==> src/rtl/plab3_mem_coherence_initiator_pkg.sv <==
// Shared definitions for the coherence snoop initiator: FSM encodings,
// memory-message field widths and snoop-hit classification helpers.
package plab3_mem_coherence_initiator_pkg;

    localparam int ABW   = 32;
    localparam int CLW   = 128;
    localparam int LENW  = $clog2(CLW / 8);
    localparam int TYPEW = 3;
    localparam int TESTW = 2;

    localparam logic [TYPEW-1:0] MEM_TYPE_READ  = 3'd0;
    localparam logic [TESTW-1:0] SNOOP_HIT_TEST = 2'b01;

    typedef enum logic [2:0] {
        ST_IDLE       = 3'd0,
        ST_SNOOP_SEND = 3'd1,
        ST_SNOOP_WAIT = 3'd2,
        ST_MEM_REQ    = 3'd3,
        ST_MEM_WAIT   = 3'd4,
        ST_RESP       = 3'd5
    } state_t;

    typedef enum logic {
        SRC_SNOOP = 1'b0,
        SRC_MEM   = 1'b1
    } resp_src_t;

    // Only reads may be served from the peer; everything else goes to memory.
    function automatic logic is_snoop_hit(input logic [TYPEW-1:0] req_type,
                                          input logic [TESTW-1:0] resp_test);
        return (req_type == MEM_TYPE_READ) && (resp_test == SNOOP_HIT_TEST);
    endfunction

    function automatic logic [15:0] sat_inc16(input logic [15:0] value);
        if (value == 16'hFFFF) begin
            return value;
        end else begin
            return value + 16'd1;
        end
    endfunction

endpackage

==> src/rtl/plab3_mem_coherence_initiator_timer.sv <==
// Loadable down-counter bounding the wait for a peer snoop response.
// zero flags the decrement that brings the count to zero.
module plab3_mem_coherence_initiator_timer #(
    parameter int p_width = 4
) (
    input  logic               clk,
    input  logic               reset,
    input  logic               load,
    input  logic [p_width-1:0] load_val,
    input  logic               dec,
    output logic               zero
);

    logic [p_width-1:0] cnt_r;

    // Count register: load has priority, decrement stops at zero
    always_ff @(posedge clk or negedge reset) begin
        if (!reset) begin
            cnt_r <= '0;
        end else if (load) begin
            cnt_r <= load_val;
        end else if (dec && (cnt_r != '0)) begin
            cnt_r <= cnt_r - p_width'(1);
        end else begin
            cnt_r <= cnt_r;
        end
    end

    assign zero = dec && (cnt_r <= p_width'(1));

endmodule

==> src/rtl/plab3_mem_coherence_initiator.sv <==
// Snoop-first memory initiator: every upstream request is snooped to the peer
// cache; peer read hits are answered locally, all else goes to main memory.
module plab3_mem_coherence_initiator
    import plab3_mem_coherence_initiator_pkg::*;
#(
    parameter int p_opaque_nbits  = 8,
    parameter int p_snoop_timeout = 16,
    localparam int REQ_NB  = TYPEW + p_opaque_nbits + ABW + LENW + CLW,
    localparam int RESP_NB = TYPEW + p_opaque_nbits + TESTW + LENW + CLW
) (
    input  logic               clk,
    input  logic               reset,
    input  logic               sd,
    input  logic [REQ_NB-1:0]  upreq_msg,
    input  logic               upreq_val,
    output logic               upreq_rdy,
    output logic [RESP_NB-1:0] upresp_msg,
    output logic               upresp_val,
    input  logic               upresp_rdy,
    output logic [REQ_NB-1:0]  coherereq_msg,
    output logic               coherereq_val,
    input  logic [RESP_NB-1:0] cohereresp_msg,
    input  logic               cohereresp_val,
    output logic               cohereresp_rdy,
    output logic [REQ_NB-1:0]  memreq_msg,
    output logic               memreq_val,
    input  logic               memreq_rdy,
    input  logic [RESP_NB-1:0] memresp_msg,
    input  logic               memresp_val,
    output logic               memresp_rdy,
    output logic [15:0]        snoop_hit_cnt
);

    localparam int TW = $clog2(p_snoop_timeout);

    state_t              state_r;
    state_t              state_s;
    logic                snoop_hit_s;
    logic                timeout_s;
    logic [REQ_NB-1:0]   req_r;
    logic [CLW-1:0]      snoop_data_r;
    logic [RESP_NB-1:0]  resp_r;
    resp_src_t           src_r;
    logic [15:0]         hit_cnt_r;
    logic                upreq_rdy_r;
    logic                upresp_val_r;
    logic                coherereq_val_r;
    logic                cohereresp_rdy_r;
    logic                memreq_val_r;
    logic                memresp_rdy_r;
    logic [TESTW-1:0]    snoop_test_s;
    logic [p_opaque_nbits-1:0] req_opaque_s;
    logic                unused_s;

    assign snoop_test_s = cohereresp_msg[CLW+LENW +: TESTW];
    assign req_opaque_s = req_r[REQ_NB-TYPEW-1 -: p_opaque_nbits];

    plab3_mem_coherence_initiator_timer #(.p_width(TW)) u_timer (
        .clk      (clk),
        .reset    (reset),
        .load     (state_r == ST_SNOOP_SEND),
        .load_val (TW'(p_snoop_timeout - 1)),
        .dec      (state_r == ST_SNOOP_WAIT),
        .zero     (timeout_s)
    );

    // State register
    always_ff @(posedge clk or negedge reset) begin
        if (!reset) begin
            state_r <= ST_IDLE;
        end else begin
            state_r <= state_s;
        end
    end

    // Next-state logic; a response in the timeout cycle wins over the timeout
    always_comb begin
        state_s     = state_r;
        snoop_hit_s = 1'b0;
        case (state_r)
            ST_IDLE: begin
                if (upreq_val) state_s = ST_SNOOP_SEND;
                else           state_s = ST_IDLE;
            end
            ST_SNOOP_SEND: state_s = ST_SNOOP_WAIT;
            ST_SNOOP_WAIT: begin
                if (cohereresp_val) begin
                    if (is_snoop_hit(req_r[REQ_NB-1 -: TYPEW], snoop_test_s)) begin
                        state_s     = ST_RESP;
                        snoop_hit_s = 1'b1;
                    end else begin
                        state_s = ST_MEM_REQ;
                    end
                end else if (timeout_s) begin
                    state_s = ST_MEM_REQ;
                end else begin
                    state_s = ST_SNOOP_WAIT;
                end
            end
            ST_MEM_REQ: begin
                if (memreq_rdy) state_s = ST_MEM_WAIT;
                else            state_s = ST_MEM_REQ;
            end
            ST_MEM_WAIT: begin
                if (memresp_val) state_s = ST_RESP;
                else             state_s = ST_MEM_WAIT;
            end
            ST_RESP: begin
                if (upresp_rdy) state_s = ST_IDLE;
                else            state_s = ST_RESP;
            end
            default: state_s = ST_IDLE;
        endcase
    end

    // Transaction message registers and response source
    always_ff @(posedge clk or negedge reset) begin
        if (!reset) begin
            req_r        <= '0;
            snoop_data_r <= '0;
            resp_r       <= '0;
            src_r        <= SRC_MEM;
        end else begin
            if ((state_r == ST_IDLE) && upreq_val) begin
                req_r <= upreq_msg;
            end
            if ((state_r == ST_SNOOP_WAIT) && cohereresp_val) begin
                snoop_data_r <= cohereresp_msg[CLW-1:0];
            end
            if ((state_r == ST_MEM_WAIT) && memresp_val) begin
                resp_r <= memresp_msg;
                src_r  <= SRC_MEM;
            end else if (snoop_hit_s) begin
                src_r <= SRC_SNOOP;
            end
        end
    end

    // Saturating count of reads served by the peer
    always_ff @(posedge clk or negedge reset) begin
        if (!reset) begin
            hit_cnt_r <= 16'd0;
        end else if (snoop_hit_s) begin
            hit_cnt_r <= sat_inc16(hit_cnt_r);
        end else begin
            hit_cnt_r <= hit_cnt_r;
        end
    end

    // Handshake outputs are registered decodes of the next state
    always_ff @(posedge clk or negedge reset) begin
        if (!reset) begin
            upreq_rdy_r      <= 1'b1;
            upresp_val_r     <= 1'b0;
            coherereq_val_r  <= 1'b0;
            cohereresp_rdy_r <= 1'b0;
            memreq_val_r     <= 1'b0;
            memresp_rdy_r    <= 1'b0;
        end else begin
            upreq_rdy_r      <= (state_s == ST_IDLE);
            upresp_val_r     <= (state_s == ST_RESP);
            coherereq_val_r  <= (state_s == ST_SNOOP_SEND);
            cohereresp_rdy_r <= (state_s == ST_SNOOP_WAIT);
            memreq_val_r     <= (state_s == ST_MEM_REQ);
            memresp_rdy_r    <= (state_s == ST_MEM_WAIT);
        end
    end

    assign upreq_rdy      = upreq_rdy_r;
    assign upresp_val     = upresp_val_r;
    assign coherereq_val  = coherereq_val_r;
    assign cohereresp_rdy = cohereresp_rdy_r;
    assign memreq_val     = memreq_val_r;
    assign memresp_rdy    = memresp_rdy_r;
    assign coherereq_msg  = req_r;
    assign memreq_msg     = req_r;
    assign snoop_hit_cnt  = hit_cnt_r;

    assign upresp_msg = (src_r == SRC_SNOOP)
                      ? {MEM_TYPE_READ, req_opaque_s, {TESTW{1'b0}}, {LENW{1'b0}}, snoop_data_r}
                      : resp_r;

    // Security domain has no consumer here; peer header fields are not reused
    assign unused_s = ^{sd, cohereresp_msg[RESP_NB-1:CLW+LENW+TESTW],
                        cohereresp_msg[CLW+LENW-1:CLW]};

endmodule

==> config.mk <==
export PLATFORM = ihp-sg13g2
export DESIGN_NAME = plab3_mem_coherence_initiator
export DESIGN_NICKNAME = d
export VERILOG_FILES = /design/src/rtl/plab3_mem_coherence_initiator_pkg.sv /design/src/rtl/plab3_mem_coherence_initiator_timer.sv /design/src/rtl/plab3_mem_coherence_initiator.sv
export SDC_FILE = /design/constraint.sdc
export NUM_CORES = 1
export LEC_CHECK = 0
export BUFFER_PORTS_ARGS = -buffer_cell sg13g2_buf_2
export CAP_MARGIN = 20
export CORE_ASPECT_RATIO = 0.5
export CORE_MARGIN = 24
export CORE_UTILIZATION = 35
export CTS_CLUSTER_SIZE = 8
export DETAILED_ROUTE_END_ITERATION = 10
export PLACE_DENSITY_LB_ADDON = 0.08
export SLEW_MARGIN = 20
export SYNTH_ARGS = -nofsm -noshare
export SYNTH_HDL_FRONTEND = slang
export SYNTH_SLANG_ARGS = --single-unit
export TNS_END_PERCENT = 100
==> constraint.sdc <==
create_clock -name clk -period 1.3 [get_ports clk]
set_input_delay 0.065 -clock clk [delete_from_list [all_inputs] [get_ports clk]]
set_output_delay 0.065 -clock clk [all_outputs]
set_load 0.005 [all_outputs]
After elaboration in Yosys (flattened, before gate mapping)
Index checks and enable logic that the tools add are counted.
- input bits: 473
- logic and storage cells: 58
- output and inout port bits: 517
- flip-flop bits (word level): 478
- $add $sub $neg: 2
- equal/unequal tests: 12
- bitwise logic cells: 1
- $lt $le $gt $ge: 1
- reductions and logical operators: 13
- multiplexer cells: 16
- operators with widths (cell ; count):
    $mux 145 ; 1
    $pmux 3 s6 ; 1
    $add 16x1->16 const B ; 1
    $eq 16x16->1 const B ; 1
    $eq 3x2->1 const B ; 4
    $eq 3x3->1 const B ; 4
    $mux 3 ; 4
    $logic_not 3->1 ; 3
    $mux 1 ; 8
    $mux 4 ; 2
    $eq 3x1->1 const B ; 2
    $logic_and 1x1->1 ; 6
    $le 4x1->1 const B ; 1
    $reduce_bool 2->1 ; 2
    $reduce_bool 4->1 ; 1
    $sub 4x1->4 const B ; 1
    $eq 2x1->1 const B ; 1
    $reduce_and 2->1 ; 1
    $not 1->1 ; 1

Logic depth before layout (Yosys ltp)
Gate-level depths: netlist (run 1).
- word-level depth: 7
- gate-level depth with buffers: 8
- mapped depth without buffers: 6

By module
Synthesis (run 1) repeated with hierarchy kept, for this count alone.
- cell total of the unflattened synthesis: 1438
- area total of the unflattened synthesis: 37636.0 um^2
- by module, submodules not included (module ; seq. area each (um^2) ; area an instance (um^2) ; cells each ; times used):
    plab3_mem_coherence_initiator ; 23220.7 ; 37226.0 ; 1410 ; 1
    plab3_mem_coherence_initiator_timer ; 196.0 ; 410.0 ; 28 ; 1

Worst setup path after synthesis (run 1)
OpenSTA, ideal clock, no wires.
- path type: register to register
- start: register hit_cnt_r[0] (netlist: snoop_hit_cnt[0])
- end: register hit_cnt_r[10] (netlist: snoop_hit_cnt[10])
- buffers on the path: 0
- slack: 34 ps
- data required time: 1177 ps
- period minus slack after synthesis: 1266 ps
- data arrival time: 1144 ps
- setup time: 123 ps
- stages on the path, launching flop included: 6
- path through: dfrbpq_1 > and4_2 > nand4_1 > nor4_2 > nand4_1 > xnor2_1
- cells in the longest elaborated chain, start to end: 3
- elaborated cells between the ends (all ways): 4
- classes of those cells: 1 x add/sub; 1 x eq/ne; 1 x bitwise; 1 x reduce/logical
- RTL lines (element ; RTL line ; source):
    start, declared ; plab3_mem_coherence_initiator.sv:44 ; logic [15:0] hit_cnt_r;
    start signal, assigned ; plab3_mem_coherence_initiator.sv:144 ; hit_cnt_r <= sat_inc16(hit_cnt_r);
    start signal, assigned ; plab3_mem_coherence_initiator.sv:146 ; hit_cnt_r <= hit_cnt_r;
    parallel branches: the longest is 3 deep, another holds $add 16x1->16 ; -- ;
Several ways; the timed one is not identified.
A chain may end at the register's enable or synchronous reset.

Worst setup path after layout (run 1)
- start: register state_r[2]
- end: register snoop_data_r[70]
- cells in the longest elaborated chain, start to end: 2
- RTL lines (element ; RTL line ; source):
    start, declared ; plab3_mem_coherence_initiator.sv:36 ; state_t state_r;
    start signal, assigned ; plab3_mem_coherence_initiator.sv:72 ; state_r <= state_s;
    $eq 3x2->1 ; plab3_mem_coherence_initiator.sv:127 ; if ((state_r == ST_SNOOP_WAIT) && cohereresp_val) begin
    $logic_and 1x1->1 ; plab3_mem_coherence_initiator.sv:127 ;
    end signal, assigned ; plab3_mem_coherence_initiator.sv:128 ; snoop_data_r <= cohereresp_msg[CLW-1:0];
    end, declared ; plab3_mem_coherence_initiator.sv:41 ; logic [CLW-1:0] snoop_data_r;
Every way passes these cells.

==> impl_metrics.env, run 1 <==
export IMPL_grt_pass1_vias=17800
export IMPL_synth_top_cell_area_share=0.632
export IMPL_max_cap_violations=0
export IMPL_status="complete, but fails checks"
export IMPL_cts_tree="done"
export IMPL_final_setup_tns_ps=0
export IMPL_clock_skew_ps=7.59
export IMPL_synth_area_leader_cell="dfrbpq_1"
export IMPL_num_rows=60
export IMPL_port_buffers=973
export IMPL_die_h_microns=278
export IMPL_rsz0062_at_grt="yes"
export IMPL_power_total_uw=67300
export IMPL_cts_buffers=77
export IMPL_report_final_hold_viol_count=0
export IMPL_setup_viol=0
export IMPL_final_common_cell="buf_2"
export IMPL_synth_area_leaders="dfrbpq_1 (63%), mux2_1 (29%), buf_1 (3.9%), buf_2 (1.2%), xnor2_1 (0.35%)"
export IMPL_post_route_period_util=0.962
export IMPL_drv_slew=0
export IMPL_finalCriticalPeriod_ps=1250
export IMPL_violations="max-fanout violations"
export IMPL_h_tree_depth=4
export IMPL_combPwrFrac=0.310
export IMPL_crit_fanout=8
export IMPL_p_sw_frac=0.229
export IMPL_areaGrowthSynthToFinish_pct=56.8
export IMPL_worst_slew_pin_slew_ps=328
export IMPL_drv_fanout=1
export IMPL_wl_mm=116
export IMPL_coreArea_sq_um=104000
export IMPL_n_tap_cell=0
export IMPL_r2r_end="snoop_data_r[70]$_DFFE_PN0P_"
export IMPL_grt_use_total=0.101
export IMPL_wl_per_cell_microns=39.5
export IMPL_vias=16000
export IMPL_synth_simple_gate_area_frac=0.0207
export IMPL_hold_end="state_r[2]$_DFF_PN0_"
export IMPL_vias_per_cell=5.45
export IMPL_switchingPower_uw=15400
export IMPL_drc=0
export IMPL_layout_drive_gt1_share=0.410
export IMPL_synth_compound_area_frac=0.00411
export IMPL_ant_nets=0
export IMPL_ys_seq_area_frac=0.632
export IMPL_critPathCaptureType="flip-flop"
export IMPL_synthesis_nets=1898
export IMPL_antenna_cells=0
export IMPL_gp_congestion=0.604
export IMPL_cp_start_kind="flip-flop"
export IMPL_hpwl_mm=92.8
export IMPL_min_path_type="primary input to flip-flop"
export IMPL_first_pass_iters=4
export IMPL_power_leakage_uw=3.49
export IMPL_hold_depth=4
export IMPL_reg2reg_setup_slack_ps=50
export IMPL_overflow=0
export IMPL_io_pins=990
export IMPL_rr_worst_depth=8
export IMPL_numClockSinks=478
export IMPL_syn_inst=1425
export IMPL_critPathArrivalTime_ps=1450
export IMPL_netlist_area_sq_um=37100
export IMPL_path_class="flip-flop to flip-flop"
export IMPL_pwr_share_seq=0.487
export IMPL_p_int_uw=51900
export IMPL_clk_latency_ps=320
export IMPL_ir_drop_mv=22.3
export IMPL_grt_first_pass_wirelength_mm=158
export IMPL_dr_first_iter_drc_count=781
export IMPL_grt_max_degree=17
export IMPL_layout_common_cells="buf_2 (1031), mux2_1 (586), dfrbpq_1 (477)"
export IMPL_crit_required_ps=1500
export IMPL_dieArea_sq_um=141000
export IMPL_avgSynthCellArea_sq_um=26.0
export IMPL_hold_start="upresp_rdy"
export IMPL_root_buffer="buf_16"
export IMPL_start_util=0.355
export IMPL_cellPowerDensity_nw_per_um2=1160
export IMPL_holdWs_ps=113
export IMPL_crit_reg2reg_launch="state_r[2]$_DFF_PN0_"
export IMPL_grt_antenna_before_repair=0
export IMPL_yosys_warnings=1
export IMPL_path_clk_slew_ps=30
export IMPL_yosysUniqueCellTypes=32
export IMPL_relSlewSlack=0.869
export IMPL_synthMuxAreaShare=0.287
export IMPL_max_freq_mhz=799
export IMPL_ys_ff_latch=478
export IMPL_synth_xor_area_frac=0.00392
export IMPL_clkPwrFrac=0.203
export IMPL_die_w_microns=508
export IMPL_nets=3399
export IMPL_synth_comb_area_leader="multiplexers"
export IMPL_clk_path_buf_depth=3
[how the worst max path moves through the flow]
stage	start	to	cells after the start	slack (ps)
5_1_grt	state_r[2]$_DFF_PN0_	snoop_data_r[108]$_DFFE_PN0P_	8	-3
2_1_floorplan	snoop_hit_cnt[0]$_DFFE_PN0P_	snoop_hit_cnt[10]$_DFFE_PN0P_	5	30
4_1_cts	src_r$_DFFE_PN1P_	upresp_msg[15]	5	0.6
3_5_place_dp	state_r[2]$_DFF_PN0_	coherereq_msg[91]$_DFFE_PN0P_	9	-340
3_3_place_gp	state_r[2]$_DFF_PN0_	snoop_data_r[121]$_DFFE_PN0P_	8	40
6_report	state_r[2]$_DFF_PN0_	snoop_data_r[70]$_DFFE_PN0P_	8	50
[per-layer routing]
metal	GRT usage	vias to the layer above	wire (microns)
Metal1	-	8209	-
Metal5	0	-	0
Metal3	0.134	148	40600
Metal2	0.287	7613	73800
Metal4	0.000890	0	1300
[cell families (layout without fill, tap and decap cells)]
kind of cell	Yosys count	count (layout)
compound gates	15	15
buf+inv	258	1762
simple gates	78	78
mux	586	586
xor+xnor	10	10
flops	478	478
[synthesized netlist by cell type]
| library cell | instances |
|---|---|
| a21o_1 | 2 |
| a21oi_1 | 7 |
| a221oi_1 | 1 |
| a22oi_1 | 2 |
| and2_1 | 4 |
| and3_1 | 7 |
| and4_1 | 4 |
| and4_2 | 1 |
| buf_1 | 201 |
| buf_2 | 48 |
| buf_4 | 1 |
| dfrbpq_1 | 478 |
| inv_1 | 8 |
| mux2_1 | 586 |
| nand2_1 | 9 |
| nand2b_1 | 4 |
| nand2b_2 | 1 |
| nand3_1 | 9 |
| nand3b_1 | 1 |
| nand4_1 | 3 |
| nor2_1 | 11 |
| nor2b_1 | 12 |
| nor2b_2 | 1 |
| nor3_1 | 6 |
| nor4_1 | 1 |
| nor4_2 | 1 |
| o21ai_1 | 3 |
| or2_1 | 1 |
| or3_1 | 1 |
| or4_1 | 1 |
| xnor2_1 | 9 |
| xor2_1 | 1 |
[sequential cells by signal, indices dropped and copies added, names as in the netlist]
name	flops
resp_r	145
memreq_val	1
snoop_hit_cnt	16
state_r	3
memresp_rdy	1
upreq_rdy	1
upresp_val	1
cohereresp_rdy	1
snoop_data_r	128
coherereq_msg	175
coherereq_val	1
u_timer.cnt_r	4
src_r	1
[worst max-delay path: stages (launching register included)]
cell and delay [ps]:
dfrbpq_1 190, buf_1 110, nand2b_2 140, nor2_2 60, and2_2 130, buf_8 100, buf_8 90, buf_4 130
mux2_1 180
[cell type report]
type | count | area (sq um)
clock buffers | 81 | 3670
clock inverters | 1 | 7.26
fillers | 5292 | 46200
inverters | 8 | 45.4
multi-input cells | 689 | 11700
flip-flops and latches | 478 | 23400
repair buffers | 1672 | 19200
[per-stage QoR]
stage | area, sq um | utilization | instances | setup WS, ps
2_1_floorplan | 37100 | - | 1425 | 33.7
3_5_place_dp | 46900 | 0.449 | 2391 | -339
4_1_cts | 57900 | 0.556 | 2924 | 0.645
5_1_grt | 58100 | 0.557 | 2929 | -2.81
3_3_place_gp | 46800 | 0.449 | 2386 | 35.2
6_report | 58100 | 0.557 | 2929 | 49.2
[what timing repair did]
action | CTS | global route
hold endpoints to repair | 449 | 0
setup buffers | 3 | 5
hold buffers | 449 | 0
gates resized for setup | 14 | 23
pin swaps | 0 | 6
endpoints found under the setup margin | 181 | 123
[power groups by stage]
stage / Clock, uW / Combinational, uW / Sequential [uW]
after detailed placement: 0 / 19800 / 33000
after global routing: 14400 / 22400 / 33500
after floorplan: 0 / 10300 / 31700
final: 13700 / 20800 / 32800
after global placement: 0 / 19800 / 33000
after CTS: 13800 / 20800 / 32900
(Power assumes the default switching activity.)
==> run 2: changes to the inputs <==
--- a/config.mk
+++ b/config.mk
@@ -5,6 +5,7 @@
 export SDC_FILE = /design/constraint.sdc
 export NUM_CORES = 1
 export LEC_CHECK = 0
+export ABC_AREA = 0
 export BUFFER_PORTS_ARGS = -buffer_cell sg13g2_buf_2
 export CAP_MARGIN = 20
 export CORE_ASPECT_RATIO = 0.5
@@ -13,6 +14,7 @@
 export CTS_CLUSTER_SIZE = 8
 export DETAILED_ROUTE_END_ITERATION = 10
 export PLACE_DENSITY_LB_ADDON = 0.08
+export SETUP_SLACK_MARGIN = 0.4
 export SLEW_MARGIN = 20
 export SYNTH_ARGS = -nofsm -noshare
 export SYNTH_HDL_FRONTEND = slang
==> run 2 against run 1 <==
  * The flow still finishes with violations (max-fanout violations)
  * Die area stayed put
  * Hold slack improved by 89 ps
  * Combinational power is 17% higher
  * Global-route usage is essentially flat
  * Largest cell class unchanged
  * Maximum frequency grew 4.2%
==> impl_metrics.env, run 2 (synthesis results as in run 1) <==
export IMPL_status="complete, but fails checks"
export IMPL_violations="max-fanout violations"
export IMPL_post_route_period_util=0.924
export IMPL_critPathCaptureType="flip-flop"
export IMPL_final_common_cell="buf_2"
export IMPL_clk_path_buf_depth=3
export IMPL_setup_viol=0
export IMPL_max_cap_violations=0
export IMPL_coreArea_sq_um=104000
export IMPL_areaGrowthSynthToFinish_pct=67.8
export IMPL_antenna_cells=0
export IMPL_crit_fanout=7
export IMPL_path_clk_slew_ps=20
export IMPL_overflow=0
export IMPL_layout_drive_gt1_share=0.431
export IMPL_path_class="flip-flop to flip-flop"
export IMPL_power_leakage_uw=3.37
export IMPL_critPathArrivalTime_ps=1400
export IMPL_wl_per_cell_microns=38.9
export IMPL_drc=0
export IMPL_numClockSinks=478
export IMPL_vias_per_cell=5.41
export IMPL_worst_slew_pin_slew_ps=260
export IMPL_clock_skew_ps=6.58
export IMPL_die_h_microns=278
export IMPL_dieArea_sq_um=141000
export IMPL_grt_pass1_vias=18000
export IMPL_hpwl_mm=92.1
export IMPL_min_path_type="primary input to flip-flop"
export IMPL_grt_use_total=0.102
export IMPL_finalCriticalPeriod_ps=1200
export IMPL_grt_max_degree=17
export IMPL_cellPowerDensity_nw_per_um2=1140
export IMPL_drv_fanout=1
export IMPL_wl_mm=117
export IMPL_dr_first_iter_drc_count=660
export IMPL_root_buffer="buf_16"
export IMPL_ir_drop_mv=17.0
export IMPL_ant_nets=0
export IMPL_h_tree_depth=4
export IMPL_crit_required_ps=1500
export IMPL_final_setup_tns_ps=0
export IMPL_num_rows=60
export IMPL_max_freq_mhz=833
export IMPL_die_w_microns=508
export IMPL_layout_common_cells="buf_2 (1006), mux2_1 (582), dfrbpq_1 (464)"
export IMPL_grt_antenna_before_repair=0
export IMPL_nets=3483
export IMPL_fin_area_sq_um=62200
export IMPL_clk_latency_ps=320
export IMPL_relSlewSlack=0.896
export IMPL_cp_start_kind="flip-flop"
export IMPL_first_pass_iters=5
export IMPL_grt_first_pass_wirelength_mm=159
export IMPL_cts_tree="done"
export IMPL_port_buffers=973
export IMPL_largest_register_ffs=175
export IMPL_start_util=0.355
export IMPL_cts_buffers=77
export IMPL_n_tap_cell=0
export IMPL_rsz0062_at_grt="yes"
export IMPL_io_pins=990
export IMPL_report_final_hold_viol_count=0
export IMPL_drv_slew=0
export IMPL_gp_congestion=0.616
export IMPL_final_core_util=0.596
export IMPL_placement_cell_area_sq_um=46600
export IMPL_vias=16300
run 2: cell count changes in the layout (fill, tap and decap cells not counted), moves of 7 or more:
cell      before   now
buf_16        84   174
buf_1        116   141
buf_2       1031  1006
dfrbpq_1     477   464
dfrbpq_2       1    14
buf_4         15     8
run 2: timing repair:
action	CTS	global route
setup endpoints to repair	620	627
gates resized for setup	168	176
pin swaps	13	13
hold buffers	449	1
endpoints found under the hold margin	449	1
setup buffers	43	53
run 2: layout make-up:
class	instances	area (sq um)
fill	4950	42100
clock buffer	81	3670
timing repair buffer	1756	23200
sequential	478	23400
multi-input combinational	689	11800
clock inverter	1	7.26
inverter	8	59.9
run 2: worst max-delay path, stage by stage, from the launching register on:
cell and delay, ps:
dfrbpq_2 180, and4_2 190, nand4_1 130, buf_1 110
nor4_2 120, buf_8 130, nand4_1 110, xnor2_1 120
run 2: final timing paths:
kind	to	slack (ps)	depth (start not counted)	startpoint
max	snoop_hit_cnt[10]$_DFFE_PN0P_	100	7	snoop_hit_cnt[2]$_DFFE_PN0P_
max reg2reg	snoop_hit_cnt[10]$_DFFE_PN0P_	100	7	snoop_hit_cnt[2]$_DFFE_PN0P_
min reg2reg	snoop_hit_cnt[10]$_DFFE_PN0P_	280	1	snoop_hit_cnt[10]$_DFFE_PN0P_
min in group asynchronous	snoop_data_r[61]$_DFFE_PN0P_	220	2	reset
min	snoop_hit_cnt[6]$_DFFE_PN0P_	200	6	cohereresp_msg[133]
max in group asynchronous	snoop_hit_cnt[0]$_DFFE_PN0P_	650	4	reset
run 2: metal layers:
metal | GRT usage | vias up | wire, microns
Metal1 | - | 8404 | -
Metal2 | 0.281 | 7719 | 72900
Metal3 | 0.141 | 167 | 42900
Metal4 | 0.000208 | 4 | 1250
Metal5 | 0 | - | 14
run 2: power by group:
group / switching (uW) / internal [uW]
Sequential: 3180 / 29700
Clock: 4570 / 9050
Combinational: 8340 / 16100
Total: 16100 / 54800
run 2: metrics by stage:
stage          setup WS [ps]  power, uW  instances  hold WS [ps]
2_1_floorplan            129      43500       1425           162
3_3_place_gp            17.9      52500       2384           254
3_5_place_dp            -205      52600       2385           255
4_1_cts                 31.5      69000       2959          31.0
5_1_grt                 2.91      73900       3013           151
6_report                99.2      70900       3013           202
==> run 3: changes to the inputs <==
--- a/config.mk
+++ b/config.mk
@@ -13,7 +13,6 @@
 export CORE_UTILIZATION = 35
 export CTS_CLUSTER_SIZE = 8
 export DETAILED_ROUTE_END_ITERATION = 10
-export PLACE_DENSITY_LB_ADDON = 0.08
 export SETUP_SLACK_MARGIN = 0.4
 export SLEW_MARGIN = 20
 export SYNTH_ARGS = -nofsm -noshare
==> run 3 against run 2 <==
  * Largest cell class unchanged
  * The run still ends with max-fanout violations unresolved
  * Worst setup slack lost 13 ps
  * Non-clock buffer count shrank 25
  * Via count rose by 5.8%
  * Critical endpoint unchanged
==> impl_metrics.env, run 3 (synthesis results as in run 1) <==
export IMPL_layout_common_cells="buf_2 (993), mux2_1 (561), dfrbpq_1 (464)"
export IMPL_areaGrowthSynthToFinish_pct=64.3
export IMPL_cp_start_kind="flip-flop"
export IMPL_grt_first_pass_wirelength_mm=177
export IMPL_root_buffer="buf_16"
export IMPL_cts_buffers=77
export IMPL_grt_use_total=0.116
export IMPL_dr_first_iter_drc_count=939
export IMPL_critPathCaptureType="flip-flop"
export IMPL_dieArea_sq_um=141000
export IMPL_placement_cell_area_sq_um=46400
export IMPL_vias=17200
export IMPL_clk_path_buf_depth=3
export IMPL_die_w_microns=508
export IMPL_pwr_share_seq=0.465
export IMPL_clkPwrFrac=0.191
export IMPL_hpwl_mm=105
export IMPL_gp_congestion=0.616
export IMPL_num_rows=60
export IMPL_power_leakage_uw=3.45
export IMPL_relSlewSlack=0.899
export IMPL_n_tap_cell=0
export IMPL_crit_reg2reg_launch="snoop_hit_cnt[0]$_DFFE_PN0P_"
export IMPL_clk_latency_ps=320
export IMPL_fillers=4833
export IMPL_rsz0062_at_grt="yes"
export IMPL_dp_slack_ps=-108
export IMPL_drv_slew=0
export IMPL_grt_max_degree=17
export IMPL_grt_antenna_before_repair=0
export IMPL_final_common_cell="buf_2"
export IMPL_first_pass_iters=4
export IMPL_post_route_period_util=0.934
export IMPL_setup_viol=0
export IMPL_coreArea_sq_um=104000
export IMPL_drv_fanout=1
export IMPL_report_final_hold_viol_count=0
export IMPL_overflow=0
export IMPL_io_pins=990
export IMPL_vias_per_cell=5.77
export IMPL_rr_worst_depth=6
export IMPL_final_cells=2988
export IMPL_layout_drive_gt1_share=0.430
export IMPL_path_class="flip-flop to flip-flop"
export IMPL_cp_startpoint="snoop_hit_cnt[0]$_DFFE_PN0P_"
export IMPL_critPathArrivalTime_ps=1410
export IMPL_grt_pass1_vias=18200
export IMPL_die_h_microns=278
export IMPL_antenna_cells=0
export IMPL_ir_drop_mv=12.7
export IMPL_start_util=0.355
export IMPL_p_sw_frac=0.244
export IMPL_combPwrFrac=0.343
export IMPL_crit_required_ps=1500
export IMPL_p_int_uw=54000
export IMPL_finalCriticalPeriod_ps=1210
export IMPL_violations="max-fanout violations"
export IMPL_setup_ws_ps=86.1
export IMPL_port_buffers=973
export IMPL_status="complete, but fails checks"
export IMPL_endpoint="snoop_hit_cnt[10]$_DFFE_PN0P_"
export IMPL_h_tree_depth=4
export IMPL_numClockSinks=478
export IMPL_max_cap_violations=0
export IMPL_largest_register_ffs=175
export IMPL_cellPowerDensity_nw_per_um2=1170
export IMPL_dp_cells=2377
export IMPL_min_path_type="primary input to flip-flop"
export IMPL_nets=3458
export IMPL_crit_fanout=6
export IMPL_ant_nets=0
export IMPL_fin_area_sq_um=60900
export IMPL_r2r_end="snoop_hit_cnt[10]$_DFFE_PN0P_"
export IMPL_hold_depth=5
export IMPL_clock_skew_ps=5.44
export IMPL_max_freq_mhz=824
export IMPL_cts_tree="done"
export IMPL_worst_slew_pin_slew_ps=253
export IMPL_reg2reg_setup_slack_ps=90
export IMPL_wl_mm=134
export IMPL_drc=0
export IMPL_switchingPower_uw=17500
export IMPL_path_clk_slew_ps=20
export IMPL_wl_per_cell_microns=44.9
run 3: cell types whose count changed in the layout (fill, tap and decap cells not counted), sizes merged:
cell         before   now
buf            1387  1363
dlygate4sd3     450   449
run 3: cell type report:
type / instances / area [sq um] / share of cell area
flip-flops and latches: 478 / 23400 / 0.385
clock inverters: 1 / 7.26 / 0.000119
repair buffers: 1731 / 21900 / 0.359
clock buffers: 81 / 3670 / 0.0603
inverters: 8 / 63.5 / 0.00104
multi-input cells: 689 / 11800 / 0.195
run 3: worst min-delay path by stage:
stage | startpoint | end | slack (ps)
after floorplan | reset | coherereq_msg[0]$_DFFE_PN0P_ | 160
after global placement | upreq_msg[8] | coherereq_msg[8]$_DFFE_PN0P_ | 250
after detailed placement | upreq_msg[174] | coherereq_msg[174]$_DFFE_PN0P_ | 250
after CTS | upresp_rdy | state_r[2]$_DFF_PN0_ | 110
after global routing | reset | resp_r[38]$_DFFE_PN0P_ | 160
final | upresp_rdy | upreq_rdy$_DFF_PN1_ | 190
run 3: what timing repair did:
item                       4_1_cts  5_1_grt
pin swaps                        2       22
setup endpoints to repair      623      630
hold buffers                   449        0
hold endpoints to repair       449        0
gates resized for setup         94      196
setup buffers                    8       72
run 3: power by group through the flow:
stage / Combinational, uW / Clock (uW) / Sequential [uW]
after global routing: 26100 / 14300 / 33800
final: 24500 / 13700 / 33300
after CTS: 22300 / 13700 / 33200
after floorplan: 11800 / 0 / 31700
after global placement: 20300 / 0 / 33200
after detailed placement: 20500 / 0 / 33200
run 3: worst max-delay path: stages, from the launching register on:
cell and delay [ps]:
dfrbpq_2 180, and4_2 200, nand4_1 150, nor4_2 190
buf_4 160, nand4_1 110, xnor2_1 110
run 3: metal layers:
layer	global-route usage	part of all wire	up-vias	routed length, microns
Metal5	0	0.000037	-	5
Metal4	0.00371	0.026	2	3450
Metal3	0.174	0.40	381	53600
Metal2	0.299	0.58	8507	77100
Metal1	-	-	8356	-
run 3: metrics by stage:
stage                     total power [uW]   util  hold slack [ps]  TNS [ps]
after global placement               53500  0.445              254         0
after global routing                 74300  0.584              159     -19.9
after detailed placement             53700  0.445              255     -1440
after CTS                            69200  0.557              115         0
final                                71500  0.584              192         0
after floorplan                      43500      -              162         0
